**src/rtl/fetch_unit_if.sv**
```systemverilog
// Fetch-stage bus bundle: instruction-memory request/response channel plus
// the in-order instruction hand-off to decode (including the branch redirect).
interface fetch_unit_if #(
    parameter int XLEN = 32
);
    // Instruction memory request (valid/ready) and fixed-latency response
    logic            imem_req_valid;
    logic            imem_req_ready;
    logic [XLEN-1:0] imem_addr;
    logic            imem_rsp_valid;
    logic [XLEN-1:0] imem_rdata;

    // Decode side: buffered head instruction and branch redirect
    logic            instr_valid;
    logic [XLEN-1:0] instr;
    logic [XLEN-1:0] instr_pc;
    logic            instr_ready;
    logic            PCSrc;
    logic [XLEN-1:0] ImmExt;

    // View from the fetch unit
    modport master (
        output imem_req_valid,
        input  imem_req_ready,
        output imem_addr,
        input  imem_rsp_valid,
        input  imem_rdata,
        output instr_valid,
        output instr,
        output instr_pc,
        input  instr_ready,
        input  PCSrc,
        input  ImmExt
    );

    // View from memory/decode environment
    modport slave (
        input  imem_req_valid,
        output imem_req_ready,
        input  imem_addr,
        output imem_rsp_valid,
        output imem_rdata,
        input  instr_valid,
        input  instr,
        input  instr_pc,
        output instr_ready,
        output PCSrc,
        output ImmExt
    );
endinterface

```
**src/rtl/fetch_unit.sv**
```systemverilog
// Instruction fetch stage: owns the PC, keeps at most one memory request in
// flight, buffers up to two fetched words with their PCs, and redirects to
// instr_pc + ImmExt when decode takes a branch, squashing younger fetches.
module fetch_unit #(
    parameter int              XLEN     = 32,
    parameter logic [XLEN-1:0] RESET_PC = '0
) (
    input  logic         clk,
    input  logic         rst,
    fetch_unit_if.master bus
);

    localparam int DEPTH = 2;

    // Architectural fetch state
    logic [XLEN-1:0] fetch_pc_reg, fetch_pc_next;
    logic [XLEN-1:0] req_pc_reg, req_pc_next;
    logic [1:0]      count_reg, count_next;
    logic            head_reg, head_next;
    logic            outstanding_reg, outstanding_next;
    logic            squash_reg, squash_next;
    // Holds requests off for the first cycle after reset releases
    logic            run_reg;

    // Two-entry buffer of {pc, word}
    logic [XLEN-1:0] pc_reg   [DEPTH];
    logic [XLEN-1:0] word_reg [DEPTH];
    logic [DEPTH-1:0] wr_en;

    // Per-cycle events
    logic            req_valid;
    logic            req_fire;
    logic            rsp_take;
    logic            head_valid;
    logic            pop;
    logic            redirect;
    logic            push;
    logic            wr_idx;
    logic [XLEN-1:0] target;

    // Request valid depends on registers only, so no input can reach it
    assign req_valid  = run_reg && !outstanding_reg && (count_reg != 2'd2);
    assign req_fire   = req_valid && bus.imem_req_ready;
    // Responses are meaningful only while a request is in flight
    assign rsp_take   = outstanding_reg && bus.imem_rsp_valid;
    assign head_valid = (count_reg != 2'd0);
    assign pop        = head_valid && bus.instr_ready;
    assign redirect   = pop && bus.PCSrc;
    // A squashed response, or any response in the redirect cycle, is dropped
    assign push       = rsp_take && !squash_reg && !redirect;
    // Tail slot is head + count (mod 2); count is at most 1 whenever a push occurs
    assign wr_idx     = head_reg ^ count_reg[0];
    assign target     = pc_reg[head_reg] + bus.ImmExt;

    assign bus.imem_req_valid = req_valid;
    assign bus.imem_addr      = fetch_pc_reg;
    assign bus.instr_valid    = head_valid;
    assign bus.instr          = word_reg[head_reg];
    assign bus.instr_pc       = pc_reg[head_reg];

    // Next-state computation for PC, in-flight tracking and buffer occupancy
    always_comb begin
        fetch_pc_next    = fetch_pc_reg;
        req_pc_next      = req_pc_reg;
        count_next       = count_reg;
        head_next        = head_reg;
        outstanding_next = outstanding_reg;
        squash_next      = squash_reg;

        if (req_fire) begin
            req_pc_next      = fetch_pc_reg;
            fetch_pc_next    = fetch_pc_reg + XLEN'(4);
            outstanding_next = 1'b1;
        end else if (rsp_take) begin
            outstanding_next = 1'b0;
        end

        if (rsp_take) begin
            squash_next = 1'b0;
        end

        case ({push, pop})
            2'b10:   count_next = count_reg + 2'd1;
            2'b01:   count_next = count_reg - 2'd1;
            default: count_next = count_reg;
        endcase

        if (pop) begin
            head_next = ~head_reg;
        end

        // Redirect overrides: flush the buffer and squash whatever is still in flight
        if (redirect) begin
            fetch_pc_next = target;
            count_next    = 2'd0;
            head_next     = 1'b0;
            squash_next   = req_fire || (outstanding_reg && !bus.imem_rsp_valid);
        end
    end

    // Control state register
    always_ff @(posedge clk) begin
        if (rst) begin
            fetch_pc_reg    <= RESET_PC;
            req_pc_reg      <= RESET_PC;
            count_reg       <= 2'd0;
            head_reg        <= 1'b0;
            outstanding_reg <= 1'b0;
            squash_reg      <= 1'b0;
            run_reg         <= 1'b0;
        end else begin
            fetch_pc_reg    <= fetch_pc_next;
            req_pc_reg      <= req_pc_next;
            count_reg       <= count_next;
            head_reg        <= head_next;
            outstanding_reg <= outstanding_next;
            squash_reg      <= squash_next;
            run_reg         <= 1'b1;
        end
    end

    // One storage slot per buffer entry, written when it is the push target
    generate
        for (genvar gi = 0; gi < DEPTH; gi++) begin : g_entry
            assign wr_en[gi] = push && (int'(wr_idx) == gi);

            // Capture {req_pc, rdata} on push; cleared on reset so outputs read zero
            always_ff @(posedge clk) begin
                if (rst) begin
                    pc_reg[gi]   <= '0;
                    word_reg[gi] <= '0;
                end else if (wr_en[gi]) begin
                    pc_reg[gi]   <= req_pc_reg;
                    word_reg[gi] <= bus.imem_rdata;
                end
            end
        end
    endgenerate

endmodule
```
**src/flat_wrapper.sv**
```systemverilog
// flat-port wrapper written by rule: the top's interface ports become plain ports
module fetch_unit_flat 
#(
    parameter int              XLEN     = 32,
    parameter logic [XLEN-1:0] RESET_PC = '0
)
  (clk, rst, bus_imem_req_valid, bus_imem_req_ready, bus_imem_addr, bus_imem_rsp_valid, bus_imem_rdata, bus_instr_valid, bus_instr, bus_instr_pc, bus_instr_ready, bus_PCSrc, bus_ImmExt);
  fetch_unit_if #(.XLEN(XLEN)) bus_i ();
  input  logic clk;
  input  logic rst;
  output wire logic [$bits(bus_i.imem_req_valid)-1:0] bus_imem_req_valid;
  input wire logic [$bits(bus_i.imem_req_ready)-1:0] bus_imem_req_ready;
  output wire logic [$bits(bus_i.imem_addr)-1:0] bus_imem_addr;
  input wire logic [$bits(bus_i.imem_rsp_valid)-1:0] bus_imem_rsp_valid;
  input wire logic [$bits(bus_i.imem_rdata)-1:0] bus_imem_rdata;
  output wire logic [$bits(bus_i.instr_valid)-1:0] bus_instr_valid;
  output wire logic [$bits(bus_i.instr)-1:0] bus_instr;
  output wire logic [$bits(bus_i.instr_pc)-1:0] bus_instr_pc;
  input wire logic [$bits(bus_i.instr_ready)-1:0] bus_instr_ready;
  input wire logic [$bits(bus_i.PCSrc)-1:0] bus_PCSrc;
  input wire logic [$bits(bus_i.ImmExt)-1:0] bus_ImmExt;
  assign bus_imem_req_valid = bus_i.imem_req_valid;
  assign bus_i.imem_req_ready = bus_imem_req_ready;
  assign bus_imem_addr = bus_i.imem_addr;
  assign bus_i.imem_rsp_valid = bus_imem_rsp_valid;
  assign bus_i.imem_rdata = bus_imem_rdata;
  assign bus_instr_valid = bus_i.instr_valid;
  assign bus_instr = bus_i.instr;
  assign bus_instr_pc = bus_i.instr_pc;
  assign bus_i.instr_ready = bus_instr_ready;
  assign bus_i.PCSrc = bus_PCSrc;
  assign bus_i.ImmExt = bus_ImmExt;
  fetch_unit #(.XLEN(XLEN), .RESET_PC(RESET_PC)) u_core (.clk(clk), .rst(rst), .bus(bus_i));
endmodule
```
**config.mk**
```make
export PLATFORM = ihp-sg13g2
export DESIGN_NAME = fetch_unit_flat
export DESIGN_NICKNAME = d
export VERILOG_FILES = /design/src/rtl/fetch_unit_if.sv /design/src/rtl/fetch_unit.sv /design/src/flat_wrapper.sv
export SDC_FILE = /design/constraint.sdc
export NUM_CORES = 1
export LEC_CHECK = 0
export ABC_CLOCK_PERIOD_IN_PS = 2600
export BUFFER_PORTS_ARGS = -buffer_cell sg13g2_buf_4
export CELL_PAD_IN_SITES_DETAIL_PLACEMENT = 0
export CELL_PAD_IN_SITES_GLOBAL_PLACEMENT = 1
export CORE_ASPECT_RATIO = 0.6
export CORE_MARGIN = 35
export CORE_UTILIZATION = 46
export DETAILED_ROUTE_END_ITERATION = 6
export GPL_TIMING_DRIVEN = 0
export PLACE_DENSITY_LB_ADDON = 0.1
export SYNTH_ARGS = -nofsm -noshare
export SYNTH_HDL_FRONTEND = slang
export SYNTH_SLANG_ARGS = --single-unit
export TNS_END_PERCENT = 10
```
**constraint.sdc**
```tcl
create_clock -name clk -period 2.6 [get_ports clk]
set_input_delay 0.26 -clock clk [delete_from_list [all_inputs] [get_ports clk]]
set_output_delay 0.26 -clock clk [all_outputs]
set_load 0.01 [all_outputs]
```
## Yosys cells after proc, flatten, opt, wreduce, memory -nomap -nowiden

Memories as Yosys holds them, arrays and structs flattened. A register that Yosys moved wholly into a read port is not among the register bits.
Index checks and enable logic that the tools add are counted.

- Flip-flop bits (word level): 70
- Bits in latches: 0
- Bits in writable memories: 128
- ROM bits: 0
- Output and inout port bits: 98
- Memories: 2

- Add/sub/neg operators: 4
- Multipliers: 0
- Divide/modulo/power cells: 0
- Order comparisons: 0
- Eq/ne operators: 3
- Shifts and indexed selects: 0
- Mux-type cells: 23
- Bitwise operators: 7
- Reduce and logical (&&, ||, !) cells: 22

Memory list:

| memory | depth | bits a word | rd ports | clocked after Yosys merged registers in | write ports | RTL line | RTL |
|---|---|---|---|---|---|---|---|
| u_core.pc_reg | 2 | 32 | 1 | 1 | 2 | fetch_unit.sv:26 | `logic [XLEN-1:0] pc_reg [DEPTH];` |
| u_core.word_reg | 2 | 32 | 1 | 1 | 2 | fetch_unit.sv:27 | `logic [XLEN-1:0] word_reg [DEPTH];` |

Operators with widths:

| cell | number |
|---|---|
| $mux 32 | 6 |
| $add 32x3->32 const B | 1 |
| $add 32x32->32 | 1 |
| $mux 1 | 16 |
| $logic_and 1x1->1 | 11 |
| $reduce_bool 2->1 | 5 |
| $logic_not 1->1 | 4 |
| $or 1x1->1 | 4 |
| $pmux 2 s2 | 1 |
| $add 2x1->2 const B | 1 |
| $eq 2x1->1 const B | 1 |
| $eq 2x2->1 const B | 1 |
| $ne 2x2->1 const B | 1 |
| $not 1->1 | 2 |
| $reduce_or 2->1 | 1 |
| $sub 2x1->2 const B | 1 |
| $logic_or 1x1->1 | 1 |
| $xor 1x1->1 | 1 |

## Depth between registers and ports, before layout

Gate-level depths: netlist of the first run.

- Word-level depth: 10
- Depth in mapped cells: 17

## Least setup slack after synthesis of the first run

OpenSTA, ideal clock, no wires.

- Path type: flip-flop to flip-flop
- Start point: register with a tool-made name
- End point: register u_core.fetch_pc_reg[30] (netlist: u_core.bus.imem_addr[30])
- Library setup time: 138 ps
- Arrival time: 1986 ps
- Required time: 2462 ps
- Path slack: 476 ps
- Cell stages (with the launch flop): 17
- Path buffers: 5
- Period minus slack after synthesis: 2124 ps
- Cell sequence: dfrbpq_1 buf_16 buf_16 buf_16 mux2_1 buf_4 nand3_1 nand3_1 nor4_2 nand4_1 nand3_1 buf_4 a21o_1 nand3_1 a221oi_1 mux2_1 a221oi_1

RTL lines:

| what | RTL line | RTL |
|---|---|---|
| to (signal assigned) | fetch_unit.sv:112 | `fetch_pc_reg <= fetch_pc_next;` |
| to (decl) | fetch_unit.sv:16 | `logic [XLEN-1:0] fetch_pc_reg, fetch_pc_next;` |

==> results of run 1 <==
[power groups by stage]
stage / clock network, mW / registers (mW) / logic [mW]
6_report: 2.82 / 4.19 / 0.356
5_1_grt: 2.95 / 4.19 / 0.388
4_1_cts: 2.82 / 4.19 / 0.347
3_5_place_dp: 0 / 4.23 / 0.343
3_3_place_gp: 0 / 4.23 / 0.322
2_1_floorplan: 0 / 4.22 / 0.169
[layout make-up]
cell class,instances,area [sq um]
Fill cell,2288,16500
Multi-Input combinational cell,1019,9771
Sequential cell,199,9751
Timing Repair Buffer,265,3217
Clock buffer,49,1504
Tie cell,199,1444
Buffer,110,992.5
Inverter,26,141.5
Clock inverter,7,38.10
[logic make-up (layout without fill, tap and decap cells)]
kind of cell           count (synthesis)  count (layout)
XOR/XNOR                              84              84
AO/OA/AOI/OAI                        288             288
buffers and inverters                138             457
flip-flops                           199             199
other                                  1             199
AND/OR/NAND/NOR                      586             586
multiplexers                          61              61
[routing by layer]
metal   track usage  vias up  part of all wire
Metal1            -     5494                 -
Metal2       0.1904     4890              0.47
Metal3       0.1750      173              0.51
Metal4    0.0001568        8             0.013
Metal5    0.0007196        -            0.0025
[worst max-delay path, cell delays in order (launching register included)]
cell      delay (ns)
dfrbpq_2        0.25
buf_1           0.15
buf_1           0.16
mux2_1          0.13
buf_2           0.12
o21ai_1         0.07
o21ai_1         0.19
nand3_1         0.13
o21ai_1         0.26
a21oi_2         0.13
or2_1           0.13
buf_2           0.09
a221oi_1        0.16
a221oi_1        0.07
buf_2           0.11
a21o_1          0.12
and3_1          0.08
nor3_2          0.08
[path summary, 6_finish.rpt]
| check | endpoint | slack, ns | cells past startpoint |
|---|---|---|---|
| worst max register to register | u_core.bus.imem_addr[31] | 0.03 | 17 |
| worst min register to register | u_core.word_reg[1][6] | 0.30 | 2 |
| worst min-delay path | u_core.word_reg[0][12] | 0.04 | 3 |
| worst max-delay path | u_core.bus.imem_addr[31] | 0.03 | 17 |
[metrics by stage]
step           cells  hold slack [ns]  worst slack [ns]  power, mW
3_5_place_dp    1788           0.2865           -0.8779      4.570
2_1_floorplan   1555           0.2722            0.4763      4.394
3_3_place_gp    1714           0.2820           -0.1194      4.548
6_report        1874          0.04013           0.02748      7.367
4_1_cts         1862         0.005893          0.002789      7.357
5_1_grt         1874         0.009879           -0.1182      7.524
[cell usage after synthesis, types with 3 or more instances]
master / count
a21o_1: 8
a21oi_1: 149
a21oi_2: 6
a221oi_1: 9
a22oi_1: 9
and2_1: 15
and3_1: 4
buf_1: 89
buf_16: 4
buf_2: 11
buf_4: 8
dfrbpq_1: 199
inv_1: 26
mux2_1: 58
mux2_2: 3
nand2_1: 370
nand2b_1: 10
nand3_1: 23
nand3b_1: 5
nand4_1: 9
nor2_1: 80
nor2b_1: 8
nor3_1: 30
nor3_2: 4
nor4_1: 6
o21ai_1: 107
or2_1: 13
xnor2_1: 64
xor2_1: 20
[repair_timing]
action	4_1_cts	5_1_grt
hold buffers	0	0
setup endpoints to repair	60	68
setup buffers	18	15
hold endpoints to repair	0	0
pin swaps	13	21
gates resized for setup	15	19
==> metrics.txt, run 1 <==
simple-gate share of the synthesized area 0.2245; DIE AREA around 0.080 sq mm; commonest non-fill, non-tap cell in the layout nand2_1; kind of critical path register to register; failing checks fanout limit; count of different cell masters after synthesis 36; syn_area_per_cell between 15 and 20 sq um; Detail Route Antenna Nets 0; Post-Syn Instances around 1400; share of the synthesized area in the top cell type 0.4722; Setup crit end kind register; synth top area cells dfrbpq_1 (47%), nand2_1 (13%), a21oi_1 (6.5%), mux2_1 (5.1%), o21ai_1 (4.7%); min Tclk post-route roughly 2.6 ns; post-layout util 0.6194; share of layout cells above drive strength 1 0.1467; die height roughly 230 um; vias in the first global route 10980; clock latency on the worst-skew pair 0.38 ns; vias per cell between 5 and 6; Metal4 wirelength from detailed routing 777 um; clock power share 0.383; Worst Hold Class input port to register; xor/xnor share of the synthesized area 0.05906; Root Buffer buf_8; mux cell area share after synthesis 0.05387; CORE AREA roughly 0.043 sq mm; DIE WIDTH 343.5 um; Hold Crit Start bus_imem_rdata[12]; clk_skew 0.005724 ns; Max Cap Violations 0; Peak Freq slightly below 400 MHz; CTS tree built; H-tree depth 5; Top FF cell, synth dfrbpq_1; final net count just under 2000; DRC 0; Area Overhead vs Synth 30.09%; Synth Warn # 1; diodes inserted 0; Fin. Hold Viols 0; register area share after synthesis 0.4722; Clock Path Buffers 3; DP HPWL ~46 mm; Logic pwr share 0.048; leakage around 1200 nW; Pre-antenna DRT Iters 5; placement-stage cell area ~0.025 sq mm; combinational family with the most area after synthesis simple AND/OR/NAND/NOR gates; IO Count around 170; Post-Route Setup TNS 0 ns; GRT Overall Usage 0.09140; NetSw approximately 1.2 mW; routed len/inst 30.76 um; finished layout cell area approximately 0.027 sq mm; antenna violations before repair 0; relative max-transition margin 0.8510; Slew @ Worst Pin roughly 0.37 ns; Netlist Area Pre-Place 0.02065 sq mm; Metal3 Routed Length approximately 30 mm; Initial Util 0.4761; tapcell count 0; compound-cell area share of the yosys netlist 0.1327; Flop pwr share 0.569; largest net degree at the start of global routing 17; startpoint types register; gr ovfl total 0; Initial DRC Count around 440; unrepaired setup endpoints after global routing yes; worst-path maximum fanout 7; routability cong. just over 0.5; Synth area leader dfrbpq_1; via count 10570; Clk pin slew, worst setup/hold paths 0.03 ns; fin crit share 0.9894; status finished with violations; CP required 2.85 ns; clock sinks 199; Worst Path Arrival between 2 and 3 ns; Worst VDD drop 10140 uV; Final setup viols 0; final max-slew violation count 0; #FFs+latches synth a little under 200; max-fanout violation count 1; port bufs around 160; Int Pwr 6.152 mW; most frequent cells in the layout nand2_1 (368), tiehi (199), dfrbpq_1 (198), buf_1 (177), buf_4 (166); Pwr Density about 270 mW/mm^2; Row Count 42; Total Wirelength around 58 mm; wire length on Metal2 around 27 mm; first-pass GRT wire length between 80 and 90 mm; total CTS buffers just under 50; Sw Ratio 0.1648
(Power assumes the default switching activity.)
==> inputs of run 2 (changes only) <==
--- a/config.mk
+++ b/config.mk
@@ -5,13 +5,14 @@
 export SDC_FILE = /design/constraint.sdc
 export NUM_CORES = 1
 export LEC_CHECK = 0
+export ABC_AREA = 1
 export ABC_CLOCK_PERIOD_IN_PS = 2600
 export BUFFER_PORTS_ARGS = -buffer_cell sg13g2_buf_4
 export CELL_PAD_IN_SITES_DETAIL_PLACEMENT = 0
 export CELL_PAD_IN_SITES_GLOBAL_PLACEMENT = 1
 export CORE_ASPECT_RATIO = 0.6
 export CORE_MARGIN = 35
-export CORE_UTILIZATION = 46
+export CORE_UTILIZATION = 45
 export DETAILED_ROUTE_END_ITERATION = 6
 export GPL_TIMING_DRIVEN = 0
 export PLACE_DENSITY_LB_ADDON = 0.1
==> run 2 against run 1 <==
The flow finishes with violations (fanout limit, setup timing). Sequential share of layout area down 0.72 points. First-iteration DRC count up 33%. Largest cell class is now registers. Sequential power increased by 5.3%. Via count is 0.72% higher. Hold slack improved by 0.027 ns.
==> metrics.txt, run 2 <==
Synth area leader dfrbpq_1; relative max-transition margin 0.8935 (+0.04247); antenna violations before repair 0 (unchanged); final setup margin -1.022 ns (-1.050 ns); largest stage delay on the critical path 0.21 ns (-0.05 ns); Min-Delay Endpoint u_core.word_reg[0][27]; Flop pwr share 0.543 (-0.026); Post-Route Setup TNS -16.28 ns (-16.28 ns); #FFs+latches synth 199 (unchanged); total CTS buffers 49 (unchanged); Netlist Area Pre-Place 0.01881 sq mm (-8.9%); Slew @ Worst Pin 0.2670 ns (-0.1065 ns); clock latency on the worst-skew pair 0.38 ns (about the same); CTS tree built; fin crit share 1.393 (+0.4038); NetSw 1.541 mW (+27%); final net count 2086 (+7.6%); final max-slew violation count 0 (unchanged); Post-Syn Instances 1203 (-11%); status finished with violations; compound-cell area share of the yosys netlist 0.1536 (+0.02089); clock sinks 199 (unchanged); port bufs 167 (+5.0%); commonest non-fill, non-tap cell in the layout buf_1; Worst Hold Class input port to register; leakage 1038 nW (-13%); largest net degree at the start of global routing 17 (unchanged); count of different cell masters after synthesis 28 (-22%); startpoint types register; CP required 2.84 ns (about the same); CORE AREA 0.04084 sq mm (-5.8%); Pre-antenna DRT Iters 5 (unchanged); DP HPWL 39.44 mm (-15%); routed len/inst 27.18 um (-12%); Hold Crit Start bus_imem_rdata[27]; Max Cap Violations 0 (unchanged); share of layout cells above drive strength 1 0.1647 (+0.01794); Final setup viols 20 (+20); Setup WS pre-CTS -1.157 ns (-0.2792 ns); DIE AREA 0.07626 sq mm (-5.2%); xor/xnor share of the synthesized area 0.02778 (-0.03127); Sw Ratio 0.1897 (+0.02496); kind of critical path register to register; unrepaired setup endpoints after global routing yes; register area share after synthesis 0.5183 (+0.04614); Row Count 41 (-2.4%); failing checks fanout limit, setup timing; Layout Cells excl Fill 2022 (+7.9%); DRC 0 (unchanged); IO Count 168 (unchanged); mux cell area share after synthesis 0.05981 (+0.005939); WHS Path Cells 3 (unchanged); synth cell count leaders nand2_1 (213), dfrbpq_1 (199), o21ai_1 (194), inv_1 (147), a21oi_1 (80); combinational family with the most area after synthesis simple AND/OR/NAND/NOR gates; Initial DRC Count 581 (+33%); die height 228.4 um (-2.5%); Detail Route Antenna Nets 0 (unchanged); Clk pin slew, worst setup/hold paths 0.03 ns (about the same); hold_buf cts 0 (unchanged); simple-gate share of the synthesized area 0.1724 (-0.05206); GRT Overall Usage 0.09559 (+0.004181); max-fanout violation count 1 (unchanged); Top FF cell, synth dfrbpq_1; via count 10640 (+0.72%); Setup crit end kind register; DIE WIDTH 333.9 um (-2.8%); share of the synthesized area in the top cell type 0.5183 (+0.04614); Fin. Hold Viols 0 (unchanged); routability cong. 0.5212 (+0.46%); Area Overhead vs Synth 45.75%; placed cells 1626 (-9.1%); vias in the first global route 11290 (+2.8%); worst-path maximum fanout 8 (+1); Pwr Density 296.3 mW/mm^2 (+8.0%); Slowest-stage cell, CP dfrbpq_2; cell mode on critical path buf_1; most common cell in the netlist nand2_1; H-tree depth 5 (unchanged); first-pass GRT wire length 82.99 mm (+0.35%); R2R cell count 42 (+25); vias per cell 5.263 (-6.7%); post-layout util 0.6712 (+0.05177); Synth Warn # 1 (unchanged); Worst Path Arrival 3.86 ns (+1.04 ns); most frequent cells in the layout buf_1 (408), nand2_1 (208), tiehi (199), dfrbpq_1 (196), o21ai_1 (194); Logic pwr share 0.111 (+0.063); Root Buffer buf_8; clock power share 0.346 (-0.037); R2R Setup Slk -1.02 ns (-1.05 ns); clk_skew 0.009613 ns (+0.003889 ns); Initial Util 0.4605 (-0.01562); Peak Freq 276.1 MHz (-29%); synth top area cells dfrbpq_1 (52%), o21ai_1 (9.4%), nand2_1 (8.2%), mux2_1 (6.0%), inv_1 (4.3%); diodes inserted 0 (unchanged); reg-to-reg endpoint u_core.bus.imem_addr[21]; min Tclk post-route 3.622 ns (+1.050 ns); Worst VDD drop 8367 uV (-17%); syn_area_per_cell 15.63 sq um (+2.8%); Total Wirelength 54.96 mm (-4.7%); Filler cells 1976 (-14%); Int Pwr 6.581 mW (+7.0%); gr ovfl total 0 (unchanged); Clock Path Buffers 3 (unchanged); tapcell count 0 (unchanged)
## run 2: changes by cell type in the layout (fill, tap and decap cells not counted), sizes merged, moves of 10 or more
| cell | before | now |
|---|---|---|
| nand2 | 371 | 251 |
| nor2 | 81 | 49 |
| or2 | 13 | 27 |
| a221oi | 9 | 25 |
| o21ai | 107 | 194 |
| a21oi | 155 | 81 |
| buf | 424 | 673 |
| xor2 | 20 | 5 |
| nor3 | 34 | 5 |
| nand3 | 23 | 33 |
| xnor2 | 64 | 31 |
| inv | 33 | 155 |
## run 2: worst max path at each step
| stage | depth (start not counted) | endpoint | from | slack, ns |
|---|---|---|---|---|
| floorplan | 36 | u_core.bus.imem_addr[31] | register | -0.15 |
| global placement | 37 | u_core.bus.imem_addr[31] | bus_ImmExt[0] | -0.82 |
| detailed placement | 38 | u_core.bus.imem_addr[31] | register | -1.16 |
| CTS | 38 | u_core.bus.imem_addr[31] | register | -0.67 |
| global route | 42 | u_core.bus.imem_addr[21] | register | -1.26 |
| finish | 42 | u_core.bus.imem_addr[21] | register | -1.02 |
## run 2: worst max-delay path: cells and delay by family, from the launching register on
kind | cells | cell delay [ns]
compound gates | 2 | 0.16
flops | 1 | 0.21
simple gates | 23 | 1.87
buf+inv | 17 | 1.24
## run 2: power groups by stage
stage               Combinational [mW]  Clock (mW)  Sequential, mW
floorplan                        0.437           0            4.44
global placement                 0.771           0            4.45
detailed placement               0.822           0            4.45
CTS                              0.882        2.81            4.41
global route                     0.992        2.96            4.42
finish                           0.903        2.81            4.41
## run 2: cell type report
| class | instances | area (sq um) | area share |
|---|---|---|---|
| tie cells | 199 | 1444 | 0.05269 |
| repair buffers | 564 | 5552 | 0.2025 |
| clock inverters | 7 | 38.10 | 0.001390 |
| inverters | 148 | 809.2 | 0.02952 |
| clock buffers | 50 | 1511 | 0.05514 |
| multi-input cells | 796 | 7831 | 0.2857 |
| plain buffers | 59 | 471.7 | 0.01721 |
| flip-flops and latches | 199 | 9754 | 0.3558 |
## run 2: logic make-up (layout without fill, tap and decap cells)
group,after synthesis,count (layout)
other,1,199
flip-flops,199,199
buffers and inverters,207,828
XOR/XNOR,36,36
multiplexers,62,62
AND/OR/NAND/NOR,396,396
AO/OA/AOI/OAI,302,302
## run 2: through the flow
stage	total power, mW	hold WS [ns]	area [sq um]
floorplan	4.876	0.2676	20260
global placement	5.218	0.2775	22680
detailed placement	5.272	0.2808	23100
CTS	8.105	0.03677	27590
global route	8.375	0.03540	27410
finish	8.123	0.06666	27410
## run 2: timing repair
item	in CTS	in global routing
endpoints found under the setup margin	51	46
setup buffers	393	25
gates cloned	0	0
hold endpoints to repair	0	0
pin swaps	10	21
resized for setup	19	55
## run 2: routing by layer
layer | up-vias | routed length (um) | GRT usage | share of wire
Metal5 | - | 95 | 0 | 0.0017
Metal4 | 4 | 2963 | 0.009238 | 0.054
Metal3 | 399 | 24490 | 0.1556 | 0.45
Metal2 | 4709 | 27410 | 0.2258 | 0.50
Metal1 | 5529 | - | - | -
